--- src/rtl/mant_mul_seq.sv ---
// Iterative radix-2 shift-and-add multiplier for 24-bit mantissas (48-bit raw product).
// One multiplier bit is retired per clock through a single 48-bit adder; latency is fixed at 24 cycles.

module add_48bits (
    input  logic [47:0] i_a,
    input  logic [47:0] i_b,
    input  logic        i_carry,
    output logic [47:0] o_sum,
    output logic        o_carry
);

    assign {o_carry, o_sum} = {1'b0, i_a} + {1'b0, i_b} + {48'b0, i_carry};

endmodule

module mant_mul_seq (
    input  logic        i_clk,
    input  logic        i_rst,
    input  logic        i_valid,
    output logic        o_ready,
    input  logic [23:0] i_mcand,
    input  logic [23:0] i_mplier,
    output logic        o_valid,
    input  logic        i_ready,
    output logic [47:0] o_product,
    output logic        o_busy
);

    typedef enum logic [1:0] {
        IDLE = 2'd0,
        BUSY = 2'd1,
        DONE = 2'd2
    } state_t;

    state_t      state;
    state_t      state_next;
    logic [47:0] acc;
    logic [47:0] mcand_sh;
    logic [23:0] mplier_sh;
    logic [4:0]  cnt;
    logic [47:0] addend;
    logic [47:0] sum;
    logic        add_carry_unused;
    logic        last_bit;

    // The product always fits in 48 bits, so the adder carry-out is never consumed.
    assign addend   = mplier_sh[0] ? mcand_sh : 48'b0;
    assign last_bit = (cnt == 5'd23);

    add_48bits u_add (
        .i_a     (acc),
        .i_b     (addend),
        .i_carry (1'b0),
        .o_sum   (sum),
        .o_carry (add_carry_unused)
    );

    always_ff @(posedge i_clk) begin
        if (i_rst) begin
            state <= IDLE;
        end else begin
            state <= state_next;
        end
    end

    always_comb begin
        state_next = state;
        case (state)
            IDLE:    if (i_valid)  state_next = BUSY;
            BUSY:    if (last_bit) state_next = DONE;
            DONE:    if (i_ready)  state_next = IDLE;
            default:               state_next = IDLE;
        endcase
    end

    always_comb begin
        o_ready = (state == IDLE);
        o_busy  = (state == BUSY);
        o_valid = (state == DONE);
    end

    // Operands are captured only at the accept edge, so later input changes cannot disturb the result.
    always_ff @(posedge i_clk) begin
        if (i_rst) begin
            acc       <= 48'b0;
            mcand_sh  <= 48'b0;
            mplier_sh <= 24'b0;
            cnt       <= 5'd0;
            o_product <= 48'b0;
        end else begin
            case (state)
                IDLE: begin
                    if (i_valid) begin
                        mcand_sh  <= {24'b0, i_mcand};
                        mplier_sh <= i_mplier;
                        acc       <= 48'b0;
                        cnt       <= 5'd0;
                    end
                end
                BUSY: begin
                    acc       <= sum;
                    mcand_sh  <= {mcand_sh[46:0], 1'b0};
                    mplier_sh <= {1'b0, mplier_sh[23:1]};
                    cnt       <= cnt + 5'd1;
                    if (last_bit) begin
                        o_product <= sum;
                    end
                end
                default: begin
                end
            endcase
        end
    end

endmodule

--- config.mk ---
export PLATFORM = asap7
export DESIGN_NAME = mant_mul_seq
export DESIGN_NICKNAME = d
export VERILOG_FILES = /design/src/rtl/mant_mul_seq.sv
export SDC_FILE = /design/constraint.sdc
export NUM_CORES = 1
export LEC_CHECK = 0
export BUFFER_PORTS_ARGS = -buffer_cell BUFx2_ASAP7_75t_R
export CORE_UTILIZATION = 28
export CORNER = TC
export CTS_CLUSTER_DIAMETER = 20
export DETAILED_ROUTE_END_ITERATION = 8
export PLACE_DENSITY_LB_ADDON = 0.2
export RECOVER_POWER = 50
export SLEW_MARGIN = 5
export SYNTH_ARGS = -nofsm -noshare
export SYNTH_HDL_FRONTEND = slang
export SYNTH_SLANG_ARGS = --single-unit
--- constraint.sdc ---
# times in ps, capacitances in fF
create_clock -name i_clk -period 600 [get_ports i_clk]
set_input_delay 30 -clock i_clk [delete_from_list [all_inputs] [get_ports i_clk]]
set_output_delay 30 -clock i_clk [all_outputs]
set_load 2 [all_outputs]
# == Word-level counts from Yosys, hierarchy flattened ==
# Cells that the tools add are included.
# W data, S select, Z words.
# word_totals
register_bits,175
out_inout_bits,51
elab_cells,32
# op_classes
addsub,2
n_eq_ne,6
mux,13
n_reduce_logical,5
# op_table
operator,count
$pmux W48 S2,2
$mux W48,3
$add A48 B48 Y48,1
$pmux W24 S2,1
$mux W24,1
$pmux W5 S2,1
$mux W2,3
$pmux W2 S3,1
$add A5 B1 Y5 const B,1
$eq A5 B5 Y1 const B,1
$mux W5,1
$ne A2 B1 Y1 const B,2
$reduce_and A2 Y1,2
$reduce_and A3 Y1,1
$eq A2 B1 Y1 const B,1
$eq A2 B2 Y1 const B,1
$logic_not A2 Y1,1
$ne A2 B2 Y1 const B,1
$reduce_bool A2 Y1,1

# == Longest topological paths before layout ==
# Gate-level depths: netlist of the first run.
# logic_depth
word_depth,3
ltp_mapped,20
mapped_depth_nobuf,12

# == By module ==
# A second synthesis of the first run with hierarchy kept.
# unflattened
hier_cells,1332
area_unflattened_um2,170.324
# modules_own_cells
module,n_inst,cells_per_inst,area_each_um2,seq_area_each_um2
mant_mul_seq,1,822,112.922,51.030
add_48bits,1,510,57.401,0.000

# == Worst setup path before layout of the first run ==
# Ideal clock, no wire load.
# synth_timing
kind,register to register
startpoint,register mplier_sh[0]
endpoint,register o_product[46]
setup_ps,17.5
arrival_time_ps,609.3
required_ps,582.5
setup_slack_ps,-26.8
path_stages_with_launch,21
synth_period_minus_slack_ps,626.8
cell_sequence,DFFHQNx1 -> BUFx6f -> BUFx12f -> BUFx6f -> BUFx3 -> BUFx2 -> BUFx3 -> BUFx2 -> OR2x2 -> FAx1 -> INVx1 -> OA21x2 -> OR3x1 -> AO21x1 -> AO22x1 -> OA22x2 -> OA211x2 -> BUFx3 -> OAI21x1 -> AND4x1 -> OR3x1
# synth_between
elab_chain_len,2
# synth_lines
element,line,text
from (decl),39,logic [23:0] mplier_sh;
from (signal assigned),95,mplier_sh <= i_mplier;
from (signal assigned),103,"mplier_sh <= {1'b0, mplier_sh[23:1]};"
$mux W48,47,assign addend = mplier_sh[0] ? mcand_sh : 48'b0;
$add A48 B48 Y48,12,"assign {o_carry, o_sum} = {1'b0, i_a} + {1'b0, i_b} + {48'b0, i_carry};"
to (signal assigned),106,o_product <= sum;
to (decl),25,"output logic [47:0] o_product,"
# Every way passes these cells.
# A chain may end at the register's enable or synchronous reset.

# == Final worst setup path of the first run ==
# layout_timing
startpoint,register mplier_sh[0]
endpoint,register acc[29]
# layout_between
elab_chain_len,3
# layout_lines
element,line,text
$mux W48,47,
$add A48 B48 Y48,12,
$pmux W48 S2,91,case (state)
to (signal assigned),101,acc <= sum;
to (decl),37,logic [47:0] acc;
# Every way passes these cells.

==> flow_metrics.tcl, run 1 <==
set metrics [dict create \
    regArea_um2 51.1 \
    p_clk_share_pct 46.3 \
    startpoint_type "flop" \
    die_y_um 28.8 \
    cts_buffers 17 \
    grt_pass1_wl_um 7550 \
    rsz0062_at_grt "no" \
    path_buf_inv 1 \
    die-area_um2 830 \
    violations "max-slew violations" \
    placedCellCount 1832 \
    grt_overflow 0 \
    final-max-slew-violation-count 160 \
    ys_seq_area_share_pct 25.4 \
    numClockSinks 175 \
    yosys.area_share.simple_pct 23.0 \
    fmax_ghz 1.85 \
    drc 0 \
    io_pins 103 \
    status "finished with violations" \
    cp_data_arrival_time_ps 597 \
    cts_resized 0 \
    synth.area.top_cells "DFFHQNx1 (25%), XNOR2x2 (7.0%), BUFx2 (5.0%), AND2x2 (4.8%), OAI22x1 (4.8%)" \
    crit_type "flop to flop" \
    drive_above_1_share_pct 43.8 \
    max_slew.worst_pin.slew_ps 457 \
    synth_compound_area_share_pct 30.6 \
    firstDrtPassIters 4 \
    grt_use_total_pct 7.27 \
    reg2regPathDepth 11 \
    tns_ps 0 \
    p_comb_share_pct 12.4 \
    hold_path.startpoint "i_mcand[1]" \
    synth_top_cell_area_share_pct 25.4 \
    grt_max_degree 96 \
    via_count 14610 \
    cp_max_fo 66 \
    multiInputGateArea_um2 132 \
    syn_area_um2 201 \
    final_cell_mix "BUFx2 (183), DFFHQNx1 (174), INVx1 (131)" \
    holdPathEnd "mcand_sh[1]" \
    cts_tree "done" \
    ctsHoldBuffers 70 \
    clock_skew_ps 21.9 \
    initial_utilization_pct 28.4 \
    synth-seq-cells 175 \
    io_buffer_count 102 \
    ys_async_sr_fraction_pct 0 \
    cts_buffer_depth 2 \
    setup_viol 0 \
    root_buffer "BUFx8" \
    synth-xor-area-share_pct 10.2 \
    reg2reg_from "mplier_sh[0]" \
    place_congestion 0.573 \
    hold_depth 5 \
    syn-instance-count 1626 \
    synth_nets 1679 \
    finalCritPeriodShare_pct 90.1 \
    wl_per_cell_um 2.58 \
    whs_ps 3.29 \
    powerDensity_mw_per_mm2 4130 \
    final_nets 1737 \
    ys.flop_type "DFFHQNx1" \
    yosys_warnings 1 \
    die_w_um 28.8 \
    dr.first_iter.drc_count 301 \
    yosys.area_share.adder_pct 1.93 \
    p_sw_share_pct 28.4 \
    core_um2 707 \
    r2r_setup_slack_ps 59 \
    yosysTopAreaCell "DFFHQNx1" \
    cp_slowest_stage_delay_ps 76 \
    cts.reportedPaths.clkPinSlew_ps 15 \
    cts_max_level 4 \
    dp_hpwl_um 3570 \
    r2r-end "acc[29]" \
    intPower_mw 0.650 \
    cp_top_family "compound AO/OA/AOI/OAI gates" \
    antenna_cells 0 \
    filler_cell_count 3385 \
    p_seq_share_pct 41.4 \
    switchingPower_mw 0.258 \
    routed_wl_um 5020 \
    required_ps 657 \
    ir_worst_vdd_uv 1900 \
    clock_latency_ps 96 \
    drv_cap 0 \
    cellLeakagePower_nw 211 \
    post-cts-setup-buffers 0 \
    hp-class "input pin to flop" \
    critPathCaptureType "flop" \
    crit_chain "BUFx6f -> NOR2x1 -> XNOR2x2 -> AO32x1 -> OAI21x1 -> OR2x2 -> OA21x2 -> OAI22x1 -> AO21x1 -> XNOR2x2 -> OAI22x1" \
    row_count 98 \
    relSlewSlack_pct -42.9 \
    grt_pass1_vias 13462 \
    ys_types 44 \
    utilization_pct 31.1 \
    finalHoldViolations 0 \
    area_growth_pct 9.20 \
    synth_comb_area_leader "compound AO/OA/AOI/OAI gates" \
    synth_area_per_cell_um2 0.124 \
    drtAntennaViolNets 0 \
    crit_path_top_delay_cell "DFFHQNx3" \
    final_cell_count_no_fill 1943 \
    p_total_mw 0.908 \
    final_common_cell "BUFx2" \
    vias_per_cell 7.52 \
    finalCriticalPeriod_ps 541 \
]
## worst register-to-register path: cells and delay by family, from the launching register on
family                 cells  stage delay, ps
AO/OA/AOI/OAI              6             184
buffers and inverters      1              38
flip-flops                 1              76
XOR/XNOR                   2              81
AND/OR/NAND/NOR            2             131
## through the flow
step / cell area, um^2 / setup slack, ps
after CTS: 219 / 81.7
after global placement: 205 / 91.2
final: 220 / 59.1
after global routing: 220 / 36.9
after floorplan: 201 / 3.50
after detailed placement: 205 / 87.6
## Yosys cell counts (7+ instances only)
| cell | count |
|---|---|
| AND2x2 | 111 |
| OAI21x1 | 25 |
| OR3x1 | 62 |
| AO221x1 | 7 |
| DFFHQNx1 | 175 |
| AND3x1 | 22 |
| AOI21x1 | 28 |
| AO32x1 | 27 |
| AOI211x1 | 48 |
| NAND2x1 | 101 |
| OA21x2 | 75 |
| AO31x2 | 7 |
| BUFx2 | 138 |
| OA211x2 | 70 |
| AO22x1 | 10 |
| OAI22x1 | 66 |
| XOR2x2 | 34 |
| MAJx2 | 28 |
| NOR2x1 | 107 |
| OA22x2 | 16 |
| XNOR2x2 | 88 |
| OA31x2 | 9 |
| AND4x1 | 10 |
| OR4x1 | 16 |
| INVx1 | 133 |
| AO21x1 | 94 |
| OR2x2 | 64 |
| BUFx3 | 15 |
## state kept, by name (all words and copies together), names as in the netlist
register / cells
o_product: 48
mplier_sh: 24
mcand_sh: 48
state: 2
acc: 48
cnt: 5
## cell type report
class | count | area share [%]
clock buffers | 20 | 2.87
clock inverters | 12 | 1.06
inverters | 133 | 2.67
multi-input cells | 1161 | 60.2
flip-flops and latches | 175 | 23.2
well taps | 246 | 3.27
repair buffers | 196 | 6.70
## cells by family after synthesis
family                   count (synthesis)
AND/OR/NAND/NOR                        513
adder cells (fa/ha/maj)                 29
flip-flops                             175
XOR/XNOR                               127
AO/OA/AOI/OAI                          492
buffers and inverters                  290
## layer usage
metal | GRT usage (%) | vias to the layer above | wire length [um] | share of wire (%)
M1 | - | 5707 | - | -
M2 | 17.6 | 8275 | 2250 | 45
M3 | 14.5 | 540 | 2420 | 48
M4 | 1.50 | 88 | 237 | 4.7
M5 | 1.65 | 0 | 110 | 2.2
M6 | 0 | 0 | 0 | 0
M7 | 0 | - | 0 | 0
## worst max-delay path by stage
stage	from	to	slack, ps	cells after the start
floorplan	mplier_sh[0]	o_product[46]	3	20
detailed placement	mplier_sh[0]	o_product[46]	88	12
global route	state[0]	o_busy	37	5
global placement	mplier_sh[0]	o_product[46]	91	12
finish	mplier_sh[0]	acc[29]	59	11
CTS	mplier_sh[0]	acc[46]	82	12
## power groups by stage
stage / registers [mW] / logic [mW] / clock network [mW]
6_report: 0.376 / 0.112 / 0.420
5_1_grt: 0.376 / 0.119 / 0.438
4_1_cts: 0.376 / 0.112 / 0.428
3_5_place_dp: 0.387 / 0.105 / 0
3_3_place_gp: 0.387 / 0.105 / 0
2_1_floorplan: 0.376 / 0.105 / 0
(Power assumes the default switching activity.)
==> run 2: changes to the inputs <==
--- a/config.mk
+++ b/config.mk
@@ -8,6 +8,7 @@
 export BUFFER_PORTS_ARGS = -buffer_cell BUFx2_ASAP7_75t_R
 export CORE_UTILIZATION = 28
 export CORNER = TC
+export CTS_BUF_LIST = BUFx8_ASAP7_75t_R
 export CTS_CLUSTER_DIAMETER = 20
 export DETAILED_ROUTE_END_ITERATION = 8
 export PLACE_DENSITY_LB_ADDON = 0.2
==> run 2 against run 1 <==
Against the previous run:
- the flow still finishes with violations (max-slew violations)
- sequential power hardly changed
- worst hold slack improved by 11 ps
- clock power fell by 34%
- via count down 1.2%
- sequential share of layout area up 0.56 points
- register-to-register slack improved by 8 ps
- non-clock buffer count decreased by 30
- highest routed layer unchanged
- global-route usage is essentially flat
- largest power group is now registers
- fmax rose by 1.5%
- critical endpoint unchanged
- count of clock-buffer cells in the layout fell by 2
- sequential cell count is the same
- cell count fell by 1.5%
==> flow_metrics.tcl, run 2 (synthesized netlist as in run 1, its figures left out) <==
set metrics [dict create \
    routed_wl_um 5010 \
    numClockSinks 175 \
    die_w_um 28.8 \
    wl_per_cell_um 2.62 \
    critPathCaptureType "flop" \
    hp-class "input pin to flop" \
    place_congestion 0.573 \
    io_buffer_count 102 \
    powerDensity_mw_per_mm2 3550 \
    cp_data_arrival_time_ps 585 \
    rsz0062_at_grt "no" \
    relSlewSlack_pct -39.4 \
    pre_cts_ws_ps 87.6 \
    crit_type "flop to flop" \
    crit_chain "BUFx6f -> NOR2x1 -> XNOR2x2 -> AO32x1 -> OAI21x1 -> OR2x2 -> OA21x2 -> OAI22x1 -> AO21x1 -> XNOR2x2 -> OAI22x1" \
    r2r_setup_slack_ps 67 \
    final-max-slew-violation-count 163 \
    cts_tree "done" \
    die_y_um 28.8 \
    crit_path_top_delay_cell "DFFHQNx3" \
    hold_depth 5 \
    drc 0 \
    clock_skew_ps 6.09 \
    holdPathEnd "state[1]" \
    violations "max-slew violations" \
    dp_hpwl_um 3570 \
    cellLeakagePower_nw 204 \
    finalHoldViolations 0 \
    fmax_ghz 1.88 \
    finalCriticalPeriod_ps 533 \
    final_cell_count_no_fill 1913 \
    drive_above_1_share_pct 42.8 \
    die-area_um2 830 \
    grt_pass1_wl_um 7540 \
    initial_utilization_pct 28.4 \
    finalCritPeriodShare_pct 88.8 \
    grt_max_degree 96 \
    drv_cap 0 \
    cts_buffers 17 \
    post-cts-setup-buffers 0 \
    reg2regPathDepth 11 \
    clock_latency_ps 72 \
    ir_worst_vdd_uv 1430 \
    cp_max_fo 66 \
    placedCellCount 1832 \
    r2r-end "acc[29]" \
    dr.first_iter.drc_count 339 \
    cts_max_level 4 \
    status "finished with violations" \
    area_growth_pct 6.64 \
    final_common_cell "DFFHQNx1" \
    setup_ws_ps 67.0 \
    firstDrtPassIters 4 \
    tns_ps 0 \
    p_total_mw 0.761 \
    final_cell_mix "DFFHQNx1 (174), BUFx2 (153), INVx1 (131)" \
    path_buf_inv 1 \
    cts_resized 0 \
    max_slew.worst_pin.slew_ps 446 \
    hold_path.startpoint "i_ready" \
    antenna_cells 0 \
    row_count 98 \
    drtAntennaViolNets 0 \
    cts_buffer_depth 2 \
    ctsHoldBuffers 49 \
    top_regs "acc x48, mcand_sh x48, o_product x48" \
    utilization_pct 30.3 \
    vias_per_cell 7.55 \
    root_buffer "BUFx8" \
    reg2reg_from "mplier_sh[0]" \
    cts.reportedPaths.clkPinSlew_ps 21 \
    cp_slowest_stage_delay_ps 77 \
    grt_use_total_pct 7.28 \
    setup_viol 0 \
    cp_top_family "compound AO/OA/AOI/OAI gates" \
    grt_overflow 0 \
    io_pins 103 \
    via_count 14437 \
    core_um2 707 \
    required_ps 652 \
    grt_pass1_vias 13396 \
    startpoint_type "flop" \
    final_nets 1707 \
]
-- run 2: changes by cell type in the layout (fill, tap and decap cells not counted), sizes merged --
cell	delta
BUF	-32
INV	+2
-- run 2: how the worst max path moves through the flow --
stage / startpoint / end / slack, ps / cells past startpoint
after floorplan: mplier_sh[0] / o_product[46] / 3 / 20
after global placement: mplier_sh[0] / o_product[46] / 91 / 12
after detailed placement: mplier_sh[0] / o_product[46] / 88 / 12
after CTS: mplier_sh[0] / o_product[46] / 84 / 12
after global routing: state[0] / o_busy / 49 / 5
final: mplier_sh[0] / acc[29] / 67 / 11
-- run 2: cell type report --
| cell class | instances | area [um^2] |
|---|---|---|
| clock buffer | 18 | 3.15 |
| clock inverter | 14 | 2.49 |
| fill | 3378 | 493 |
| inverter | 133 | 5.86 |
| multi-input combinational | 1161 | 132 |
| sequential | 175 | 51.1 |
| tap | 246 | 7.17 |
| timing repair buffer | 166 | 12.5 |
-- run 2: per-stage QoR --
| stage | hold WS (ps) | area, um^2 |
|---|---|---|
| finish | 14.7 | 215 |
| global route | 8.11 | 215 |
| CTS | 7.29 | 215 |
| detailed placement | 55.5 | 205 |
| global placement | 55.1 | 205 |
| floorplan | 42.8 | 201 |
-- run 2: worst reg2reg max path, stage delays in order, from the launching register on --
cell	delay, ps
DFFHQNx3	77
BUFx6f	37
NOR2x1	107
XNOR2x2	42
AO32x1	38
OAI21x1	22
OR2x2	27
OA21x2	27
OAI22x1	41
AO21x1	42
XNOR2x2	40
OAI22x1	14
-- run 2: power by group --
| part | total (mW) | switching [mW] | internal [mW] |
|---|---|---|---|
| Combinational | 0.109 | 0.0627 | 0.0463 |
| Sequential | 0.373 | 0.0159 | 0.357 |
| Clock | 0.279 | 0.159 | 0.120 |
-- run 2: routing by layer --
layer | vias up | routed length (um) | track usage (%)
M1 | 5647 | - | -
M2 | 8151 | 2250 | 17.7
M3 | 557 | 2410 | 14.4
M4 | 82 | 255 | 1.70
M5 | 0 | 101 | 1.53
M6 | 0 | 0 | 0
M7 | - | 0 | 0
==> run 3: changes to the inputs <==
==> constraint.sdc (replaced) <==
# times in ps, capacitances in fF
create_clock -name i_clk -period 600 [get_ports i_clk]
set_input_delay 90 -clock i_clk [delete_from_list [all_inputs] [get_ports i_clk]]
set_output_delay 90 -clock i_clk [all_outputs]
set_load 2 [all_outputs]
==> run 3 against run 2 <==
Against the previous run:
- combinational power hardly changed
- routed wire length is 1.2% higher
- die area stayed put
- critical path depth stayed put
- the flow still finishes with violations (max-slew violations)
- sequential cell count stayed put
- largest cell class unchanged
- global-route usage is 0.061 points higher
- core utilization is 0.51 points lower
- fmax is 1.9% lower
- largest power group unchanged
- worst setup slack worse by 10 ps
- non-clock buffer count is 49 lower
- count of clock-buffer cells in the layout is 1 lower
==> flow_metrics.tcl, run 3 (synthesized netlist as in run 1, its figures left out) <==
set metrics [dict create \
    status "finished with violations" \
    violations "max-slew violations" \
    fmax_ghz 1.84 \
    ir_worst_vdd_uv 1400 \
    pre_cts_ws_ps 95.6 \
    clock_skew_ps 13.8 \
    antenna_cells 0 \
    grt_overflow 0 \
    dp_hpwl_um 3590 \
    finalHoldViolations 0 \
    cp_data_arrival_time_ps 595 \
    final-max-slew-violation-count 183 \
    utilization_pct 29.8 \
    root_buffer "BUFx8" \
    row_count 98 \
    routed_wl_um 5070 \
    placedCellCount 1832 \
    post-cts-setup-buffers 0 \
    drv_cap 0 \
    core_um2 707 \
    die-area_um2 830 \
    cts_buffer_depth 2 \
    drtAntennaViolNets 0 \
    final_nets 1658 \
    clock_latency_ps 78 \
    initial_utilization_pct 28.4 \
    numClockSinks 175 \
    tns_ps 0 \
    wl_per_cell_um 2.72 \
    io_buffer_count 102 \
    rsz0062_at_grt "no" \
    grt_pass1_wl_um 7560 \
    cts_tree "done" \
    cellLeakagePower_nw 200 \
    finalCritPeriodShare_pct 90.6 \
    max_slew.worst_pin.slew_ps 459 \
    relSlewSlack_pct -43.5 \
    area_growth_pct 4.86 \
    die_y_um 28.8 \
    vias_per_cell 7.67 \
    fin_area_um2 211 \
    grt_use_total_pct 7.34 \
    io_pins 103 \
    hp-class "input pin to flop" \
    firstDrtPassIters 4 \
    setup_viol 0 \
    required_ps 652 \
    crit_type "flop to flop" \
    via_count 14304 \
    grt_max_degree 96 \
    cts_buffers 17 \
    cts_max_level 4 \
    critPathCaptureType "flop" \
    startpoint_type "flop" \
    final_cell_count_no_fill 1864 \
    place_congestion 0.563 \
    p_total_mw 0.741 \
    ctsHoldBuffers 0 \
    whs_ps 47.4 \
    die_w_um 28.8 \
    placed_area_um2 206 \
    powerDensity_mw_per_mm2 3510 \
    drive_above_1_share_pct 41.0 \
    final_common_cell "DFFHQNx1" \
    cp_max_fo 78 \
    setup_ws_ps 56.6 \
    cts.reportedPaths.clkPinSlew_ps 21 \
    final_cell_mix "DFFHQNx1 (174), INVx1 (132), AND2x2 (111)" \
    finalCriticalPeriod_ps 543 \
    dr.first_iter.drc_count 348 \
    grt_pass1_vias 12907 \
    top_regs "acc x48, mcand_sh x48, o_product x48" \
    cts_resized 0 \
    drc 0 \
]
-- run 3: cell count changes in the layout (fill, tap and decap cells not counted), sizes merged --
cell,change
CKINVDC,+1
BUF,-50
-- run 3: final timing paths --
| check | startpoint | to | slack (ps) | cells after the start |
|---|---|---|---|---|
| min | i_ready | state[1] | 47 | 3 |
| max reg2reg | mplier_sh[0] | acc[29] | 57 | 11 |
| min reg2reg | mplier_sh[15] | mplier_sh[14] | 52 | 1 |
| max | mplier_sh[0] | acc[29] | 57 | 11 |
-- run 3: area by class of cell --
class,count,area (um^2)
Multi-Input combinational cell,1161,132
Clock buffer,17,2.97
Sequential cell,175,51.1
Clock inverter,15,2.55
Inverter,133,5.86
Timing Repair Buffer,117,9.07
Fill cell,3317,496
Tap cell,246,7.17
-- run 3: per-layer routing --
metal	routed length, um	GRT usage (%)	share of wire, %
M6	0	0	0
M5	93	1.53	1.8
M2	2250	17.9	44
M7	0	0	0
M3	2480	14.6	49
M4	253	1.62	5.0
-- run 3: worst max-delay path, cell delays in order, from the launching register on --
cell	delay, ps
DFFHQNx3	76
BUFx10	39
NOR2x1	54
XNOR2x2	41
AO32x1	39
OAI21x1	22
OR2x2	27
OA21x2	27
OAI22x1	41
AO21x1	40
XNOR2x2	40
OAI22x1	13
-- run 3: power breakdown --
group          switching, mW  leakage (nW)  internal [mW]
registers             0.0158          38.7          0.357
logic                 0.0622           155         0.0433
clock network          0.152          5.97          0.111
